## src/rtl/priority_resolver_fsm.sv

```systemverilog
// Registered N-input priority resolver with ISR, EOI handling, rotation and INT/ACK handshake.
// Resolution is combinational; every output and all state update on the rising clock edge.
module priority_resolver_fsm #(
    parameter int NUM_IRQ = 8,
    parameter int IDX_W   = $clog2(NUM_IRQ)
) (
    input  logic               clock,
    input  logic               reset,
    input  logic [NUM_IRQ-1:0] interrupt_request,
    input  logic [NUM_IRQ-1:0] interrupt_mask,
    input  logic               special_mask_mode,
    input  logic               special_fully_nest_config,
    input  logic               auto_eoi,
    input  logic               rotate_on_eoi,
    input  logic               int_ack,
    input  logic               eoi,
    input  logic               eoi_specific,
    input  logic [IDX_W-1:0]   eoi_level,
    input  logic               set_priority,
    output logic               int_out,
    output logic               vector_valid,
    output logic [IDX_W-1:0]   vector_index,
    output logic               spurious,
    output logic [NUM_IRQ-1:0] in_service_register,
    output logic [IDX_W-1:0]   priority_rotate
);
    typedef enum logic [1:0] {S_IDLE, S_PEND, S_ACK} state_t;

    state_t             r_state, w_next;
    logic               r_int_out, r_vector_valid, r_spurious;
    logic [IDX_W-1:0]   r_vector_index, r_rotate;
    logic [NUM_IRQ-1:0] r_isr;

    // Rank 0 is the highest priority: the level just above the rotation pointer.
    function automatic logic [IDX_W-1:0] rank_of(input logic [IDX_W-1:0] lvl,
                                                 input logic [IDX_W-1:0] rot);
        return IDX_W'(lvl - rot - IDX_W'(1));
    endfunction

    // Returns {found, level} of the highest-priority set bit of vec.
    function automatic logic [IDX_W:0] find_hp(input logic [NUM_IRQ-1:0] vec,
                                               input logic [IDX_W-1:0]   rot);
        logic             found;
        logic [IDX_W-1:0] idx;
        logic [IDX_W-1:0] lvl;
        found = 1'b0;
        idx   = '0;
        for (int k = NUM_IRQ - 1; k >= 0; k--) begin
            lvl = IDX_W'(rot + IDX_W'(1) + IDX_W'(k));
            if (vec[lvl]) begin
                found = 1'b1;
                idx   = lvl;
            end
        end
        return {found, idx};
    endfunction

    logic [NUM_IRQ-1:0] w_eligible, w_isr_block, w_qual;
    logic [IDX_W:0]     w_blk, w_cand, w_ns;
    logic [IDX_W-1:0]   w_blk_rank;
    logic               w_cand_vld, w_ack_take;

    assign w_eligible  = interrupt_request & ~interrupt_mask;
    assign w_isr_block = special_mask_mode ? (r_isr & ~interrupt_mask) : r_isr;
    assign w_blk       = find_hp(w_isr_block, r_rotate);
    assign w_blk_rank  = rank_of(w_blk[IDX_W-1:0], r_rotate);

    always_comb begin
        w_qual = '0;
        for (int i = 0; i < NUM_IRQ; i++) begin
            w_qual[i] = !w_blk[IDX_W]
                     || (rank_of(IDX_W'(i), r_rotate) < w_blk_rank)
                     || (special_fully_nest_config && rank_of(IDX_W'(i), r_rotate) == w_blk_rank);
        end
    end

    assign w_cand     = find_hp(w_eligible & w_qual, r_rotate);
    assign w_cand_vld = w_cand[IDX_W];
    assign w_ack_take = (r_state == S_PEND) && int_ack;
    // Non-specific EOI looks at the raw ISR, mask does not matter here.
    assign w_ns       = find_hp(r_isr, r_rotate);

    always_comb begin
        w_next = r_state;
        case (r_state)
            S_IDLE:  if (w_cand_vld) w_next = S_PEND;
            S_PEND:  if (int_ack)    w_next = S_ACK;
            S_ACK:                   w_next = S_IDLE;
            default:                 w_next = S_IDLE;
        endcase
    end

    logic [NUM_IRQ-1:0] w_clr, w_set, w_isr_next;
    logic [IDX_W-1:0]   w_rot_next;

    always_comb begin
        w_clr      = '0;
        w_set      = '0;
        w_rot_next = r_rotate;
        if (eoi && w_ns[IDX_W]) begin
            w_clr[w_ns[IDX_W-1:0]] = 1'b1;
            if (rotate_on_eoi) w_rot_next = w_ns[IDX_W-1:0];
        end
        if (eoi_specific) w_clr[eoi_level] = 1'b1;
        if (w_ack_take && w_cand_vld) begin
            if (!auto_eoi)          w_set[w_cand[IDX_W-1:0]] = 1'b1;
            else if (rotate_on_eoi) w_rot_next = w_cand[IDX_W-1:0];
        end
        if (set_priority) w_rot_next = eoi_level;
        w_isr_next = (r_isr & ~w_clr) | w_set;
    end

    always_ff @(posedge clock) begin
        if (reset) r_state <= S_IDLE;
        else       r_state <= w_next;
    end

    always_ff @(posedge clock) begin
        if (reset) begin
            r_int_out      <= 1'b0;
            r_vector_valid <= 1'b0;
            r_vector_index <= '0;
            r_spurious     <= 1'b0;
            r_isr          <= '0;
            r_rotate       <= '1;
        end else begin
            r_int_out      <= (w_next == S_PEND);
            r_vector_valid <= w_ack_take;
            r_spurious     <= w_ack_take && !w_cand_vld;
            if (w_ack_take) r_vector_index <= w_cand_vld ? w_cand[IDX_W-1:0] : '1;
            r_isr          <= w_isr_next;
            r_rotate       <= w_rot_next;
        end
    end

    assign int_out             = r_int_out;
    assign vector_valid        = r_vector_valid;
    assign vector_index        = r_vector_index;
    assign spurious            = r_spurious;
    assign in_service_register = r_isr;
    assign priority_rotate     = r_rotate;
endmodule

```

## config.mk

```make
export PLATFORM = asap7
export DESIGN_NAME = priority_resolver_fsm
export DESIGN_NICKNAME = d
export VERILOG_FILES = /design/src/rtl/priority_resolver_fsm.sv
export SDC_FILE = /design/constraint.sdc
export NUM_CORES = 1
export LEC_CHECK = 0
export BUFFER_PORTS_ARGS = -buffer_cell BUFx4_ASAP7_75t_R
export CAP_MARGIN = 20
export CORE_ASPECT_RATIO = 0.7
export CORE_MARGIN = 3
export CORE_UTILIZATION = 50
export CORNER = BC
export DETAILED_ROUTE_END_ITERATION = 8
export PLACE_DENSITY = 0.71
export SYNTH_ARGS = -nofsm -noshare
export SYNTH_HDL_FRONTEND = slang
export SYNTH_SLANG_ARGS = --single-unit
```

## constraint.sdc

```tcl
# times in ps, capacitances in fF
create_clock -name clock -period 1135 [get_ports clock]
set_input_delay 56.75 -clock clock [delete_from_list [all_inputs] [get_ports clock]]
set_output_delay 56.75 -clock clock [all_outputs]
set_load 1 [all_outputs]
```

==> results.yml, run 1 <==
global_route:
  grt_start_max_net_pins: 42
  grt_pass1_wl_mm: 2.77
  grtUsageTotal_pct: 6.59
  gr-total-overflow: 0
  grt_pass1_vias: 5224
clock_network:
  clock_latency_ps: 38
  path_clk_slew_ps: 16
  cts_resized: 0
  cts_sinks: 17
  cts_tree: "built"
  cts_buffers: 3
  cts_hold_buffers: 0
  cts-root-buf: "BUFx4"
  cts_max_level: 1
  clock_path_buffers: 2
  cts_setup_buffers: 0
yosys:
  synth_seq_cells: 17
  yosysUniqueCellTypes: 54
  seq_area_frac_synth_pct: 7.17
  yosysWarnings: 1
  syn_avg_cell_area_sq_um: 0.115
  synth_area_sq_um: 69.2
  syn_nets: 634
  synthCells: 604
worst_setup_path:
  crit_path_cell_trace: "INVx1, XNOR2x2, OR2x2, OA211x2, OR4x1, AO21x1, AO221x1, AO21x1, FAx1, AO22x1, OA21x2, OA33x2, OA21x2, OR2x2, OAI21x1, AND4x2, AO21x1, OR3x2, NOR2x1, AO32x1"
  crit_type: "flop to flop"
  critical-path-top-delay-family: "compound AO/OA/AOI/OAI gates"
  path_buf_inv: 1
  crit_arrival_ps: 856
  timing.critical_path.fanout_max: 33
  reg2reg_slack_ps: 316
  end_kind: "flop"
  critPathMaxStageDelay_ps: 112
  slowest_stage: "DFFHQNx1"
  cp_common_cell: "AO21x1"
  worst_setup_path_start_kind: "flop"
  required_ps: 1172
timing:
  finalHoldViolCount: 0
  max_freq_ghz: 1.22
  rsz0062_at_grt: "no"
  tightestPinTransition_ps: 212
  post-route-min-period_ps: 819
  max_slew_margin_pct: 33.7
  fin_setup_tns_ps: 0
  setup_viol: 0
  report.final.slew_viol_count: 0
  period_share_pct: 72.2
  fin_worst_skew_ps: 1.80
place:
  hpwl_mm: 1.48
  gp_congestion: 0.611
  portBuffers: 45
min_path:
  hold_path.class: "input port to flop"
layout:
  layout_common_cells: "49 x AND2x2, 48 x BUFx4, 45 x INVx1, 42 x NAND2x1, 39 x AO21x1"
  final_common_cell: "AND2x2"
  syn2layout_area_growth_pct: 3.73
  multiInputGateArea_sq_um: 57.4
  fillers: 697
  seqCellArea_sq_um: 4.96
  layout-drive-gt1-share_pct: 41.0
  layout.nets: 646
  antenna_cells: 0
floorplan:
  ios: 46
  die_w_um: 20.1
  floorplan.initialDensity_pct: 52.3
  core_area_sq_um: 132
  fp-row-count: 35
  die-area_sq_um: 318
  die_h_um: 15.8
pwr:
  leakagePower_nw: 48.3
  power_density_nw_per_um2: 6050
  peakVddDrop_mv: 1.58
  power_mw: 0.434
detailed_routing:
  drcViolationCount: 0
  wl_per_cell_um: 2.72
  vias: 6118
  drt_iter0_markers: 106
  viasPerCell: 8.93
  antenna_left: 0
  dr.pass1.iters: 4
  wirelength_mm: 1.86
outcome:
  outcome: "complete, no violations"
job:
  maxCapViolCount: 0
==> cell families (layout without fill, tap and decap cells) <==
| kind of cell | after synthesis | after routing | share of synthesized area (%) |
|---|---|---|---|
| compound gates | 259 | 259 | 49.0 |
| flops | 17 | 17 | 7.17 |
| simple gates | 228 | 228 | 30.7 |
| fa+ha+maj | 2 | 2 | 0.485 |
| xor+xnor | 12 | 12 | 2.80 |
| buf+inv | 86 | 97 | 9.86 |
==> per-stage QoR <==
stage,instances,setup slack [ps],hold slack [ps],util [%],area [sq um]
final,685,316,38.6,54.3,71.8
after global routing,685,296,38.9,54.3,71.8
after CTS,685,327,38.8,54.3,71.8
after detailed placement,681,324,49.4,53.9,71.2
after global placement,681,328,48.6,53.9,71.2
after floorplan,604,542,50.1,-,69.2
==> registers in the layout (all words and copies together), names as in the netlist <==
register,flops
priority_rotate,3
int_out,1
in_service_register,8
vector_index,3
r_state,1
spurious,1
==> power breakdown <==
group / internal, mW / leakage [nW] / switching (mW)
logic: 0.169 / 45.1 / 0.209
registers: 0.0276 / 2.70 / 0.00790
clock network: 0.0123 / 0.457 / 0.00762
total: 0.209 / 48.3 / 0.225
==> cell type report <==
class	count	area share, %
Clock buffer	4	0.752
Inverter	46	2.86
Multi-Input combinational cell	501	80.0
Sequential cell	17	6.91
Tap cell	70	2.84
Timing Repair Buffer	47	6.64
==> synth_stat cells (all sizes together) <==
cell / instances / share of area, %
OA221: 1 / 0.34
MAJ: 1 / 0.19
AO22: 7 / 1.3
AO31: 4 / 1.3
OR5: 1 / 0.17
OAI21: 27 / 4.6
AOI211: 12 / 3.0
OR4: 12 / 1.8
AOI221: 5 / 1.5
DFFHQN: 17 / 7.2
NAND3: 1 / 0.23
AND3: 31 / 3.9
OA211: 31 / 5.2
AO211: 16 / 5.4
INV: 46 / 3.0
OA33: 3 / 0.63
OA21: 37 / 5.5
AO221: 12 / 2.6
NOR2: 27 / 3.5
AND2: 50 / 6.4
AO21: 43 / 5.5
AO32: 12 / 2.0
AOI21: 25 / 4.2
BUF: 40 / 6.9
OR3: 29 / 3.9
NAND2: 42 / 5.3
XOR2: 3 / 0.72
OR2: 19 / 2.4
FA: 1 / 0.30
NOR3: 8 / 1.9
OAI22: 1 / 0.21
OA31: 7 / 2.2
OA22: 4 / 0.84
XNOR2: 9 / 2.1
AOI22: 12 / 2.5
AND4: 8 / 1.2
==> metal layers <==
layer / wire (um) / vias to the layer above / part of all wire (%) / global-route usage (%)
M1: - / 2278 / - / -
M2: 749 / 3303 / 40 / 17.1
M3: 787 / 507 / 42 / 11.6
M4: 296 / 30 / 16 / 2.19
M5: 31 / 0 / 1.7 / 0.891
M6: 0 / 0 / 0 / 0
M7: 0 / - / 0 / 0
==> path summary, 6_finish.rpt <==
path,to,depth (start not counted),start
setup / recovery,in_service_register[0]$_SDFF_PP0_,20,priority_rotate[2]$_SDFF_PP1_
hold / removal,priority_rotate[2]$_SDFF_PP1_,3,set_priority
setup reg to reg,in_service_register[0]$_SDFF_PP0_,20,priority_rotate[2]$_SDFF_PP1_
hold reg to reg,r_state[1]$_SDFF_PP0_,1,r_state[1]$_SDFF_PP0_
==> tightest hold or removal path: cells and delay by family <==
kind	cells	cell delay, ps
buffers and inverters	1	18
AO/OA/AOI/OAI	1	9
AND/OR/NAND/NOR	1	6
Power figures use the tool's default switching activity.
==> run 2: changes to the inputs <==
--- a/config.mk
+++ b/config.mk
@@ -12,7 +12,7 @@
 export CORE_UTILIZATION = 50
 export CORNER = BC
 export DETAILED_ROUTE_END_ITERATION = 8
-export PLACE_DENSITY = 0.71
+export PLACE_DENSITY = 0.73
 export SYNTH_ARGS = -nofsm -noshare
 export SYNTH_HDL_FRONTEND = slang
 export SYNTH_SLANG_ARGS = --single-unit
==> constraint.sdc (replaced) <==
# times in ps, capacitances in fF
create_clock -name clock -period 660 [get_ports clock]
set_input_delay 33 -clock clock [delete_from_list [all_inputs] [get_ports clock]]
set_output_delay 33 -clock clock [all_outputs]
set_load 1 [all_outputs]
==> results.yml, run 2 (synthesis gave the netlist of run 1 again) <==
global_route:
  gr-total-overflow: 0
  grt_pass1_wl_mm: 2.90
  grt_start_max_net_pins: 33
  grt_pass1_vias: 5268
  grtUsageTotal_pct: 6.94
place:
  gp_congestion: 0.614
  hpwl_mm: 1.57
  portBuffers: 45
  dp_slack_ps: 5.78
clock_network:
  clock_path_buffers: 2
  path_clk_slew_ps: 16
  clock_latency_ps: 39
  cts_tree: "built"
  cts_setup_buffers: 0
  cts_buffers: 3
  cts_sinks: 17
  cts_hold_buffers: 0
  cts-root-buf: "BUFx4"
  cts_resized: 0
  cts_max_level: 1
timing:
  finalHoldViolCount: 0
  period_share_pct: 94.7
  max_freq_ghz: 1.60
  fin_worst_skew_ps: 2.43
  fin_setup_tns_ps: 0
  rsz0062_at_grt: "no"
  holdWs_ps: 17.8
  report.final.slew_viol_count: 0
  fin_ws_ps: 35.0
  post-route-min-period_ps: 625
  setup_viol: 0
  max_slew_margin_pct: 74.6
  tightestPinTransition_ps: 81.2
pwr:
  power_mw: 0.757
  peakVddDrop_mv: 2.29
  leakagePower_nw: 50.1
  power_density_nw_per_um2: 10300
detailed_routing:
  drcViolationCount: 0
  wirelength_mm: 1.92
  wl_per_cell_um: 2.73
  wl_m2_um: 730
  antenna_left: 0
  vias: 6225
  highest-signal-layer: "M5"
  drt_iter0_markers: 136
  dr.pass1.iters: 4
  wl_m4_um: 365
  route.m3.wl_um: 796
  viasPerCell: 8.83
layout:
  multiInputGateArea_sq_um: 57.4
  final_common_cell: "AND2x2"
  antenna_cells: 0
  fillers: 706
  syn2layout_area_growth_pct: 6.51
  seqCellArea_sq_um: 4.96
  largest_register_ffs: 8
  layout-drive-gt1-share_pct: 42.8
  layout.nets: 666
  layout_common_cells: "49 x AND2x2, 48 x BUFx4, 45 x INVx1, 42 x NAND2x1, 39 x AO21x1"
  final_core_util_pct: 55.8
worst_setup_path:
  crit_type: "flop to flop"
  crit_arrival_ps: 664
  slowest_stage: "DFFHQNx1"
  reg2reg_slack_ps: 35
  required_ps: 699
  worst_setup_path_start_kind: "flop"
  crit_path_cell_trace: "BUFx6f, XOR2x2, OA211x2, NOR2x1, AO21x2, AO221x1, AOI21x1, AO221x1, AO21x1, FAx1, XNOR2x2, XNOR2x2, AO22x1, AOI211x1, OA21x2, AO22x1, AND4x1, AND4x2, AO21x1, OR3x2, NOR2x1, AO32x1"
  end_kind: "flop"
  critPathMaxStageDelay_ps: 43
  timing.critical_path.fanout_max: 24
floorplan:
  ios: 46
  die_w_um: 20.1
  fp-row-count: 35
  die-area_sq_um: 318
  die_h_um: 15.8
  floorplan.initialDensity_pct: 52.3
  core_area_sq_um: 132
min_path:
  hold_path.class: "input port to flop"
outcome:
  outcome: "complete, no violations"
job:
  maxCapViolCount: 0
-- run 2: cell count changes in the layout (fill, tap and decap cells not counted) --
cell,before,now
BUFx6f,0,3
BUFx3,2,19
-- run 2: worst paths after layout --
check,from,to,cells past startpoint
setup / recovery,priority_rotate[0]$_SDFF_PP1_,in_service_register[1]$_SDFF_PP0_,22
hold / removal,set_priority,priority_rotate[2]$_SDFF_PP1_,3
setup reg to reg,priority_rotate[0]$_SDFF_PP1_,in_service_register[1]$_SDFF_PP0_,22
hold reg to reg,r_state[1]$_SDFF_PP0_,r_state[1]$_SDFF_PP0_,1
-- run 2: metrics by stage --
stage,cells,instance area [sq um]
final,705,73.7
after global routing,705,73.7
after CTS,704,73.6
after detailed placement,700,73.1
after global placement,700,73.1
after floorplan,604,69.2
-- run 2: power breakdown --
part | switching, mW | internal [mW] | leakage, nW | total (mW)
Combinational | 0.370 | 0.299 | 46.9 | 0.669
Clock | 0.0133 | 0.0211 | 0.457 | 0.0343
Sequential | 0.00610 | 0.0474 | 2.70 | 0.0535
-- run 2: per-layer routing --
metal	GRT usage [%]	up-vias
M2	17.9	3305
M7	0	-
M6	0	0
M5	0.878	0
M3	11.9	572
M4	2.91	29
M1	-	2319
-- run 2: area by class of cell --
| cell class | count | area share (%) |
|---|---|---|
| tap | 70 | 2.77 |
| inverter | 46 | 2.79 |
| multi-input combinational | 501 | 77.9 |
| clock buffer | 4 | 0.732 |
| timing repair buffer | 67 | 9.08 |
| sequential | 17 | 6.73 |
-- run 2: worst max-delay path, delay by kind of cell (launching register included) --
family	cells	cell delay [ps]
compound gates	12	301
xor+xnor	3	105
fa+ha+maj	1	33
buf+inv	1	24
flops	1	43
simple gates	5	106
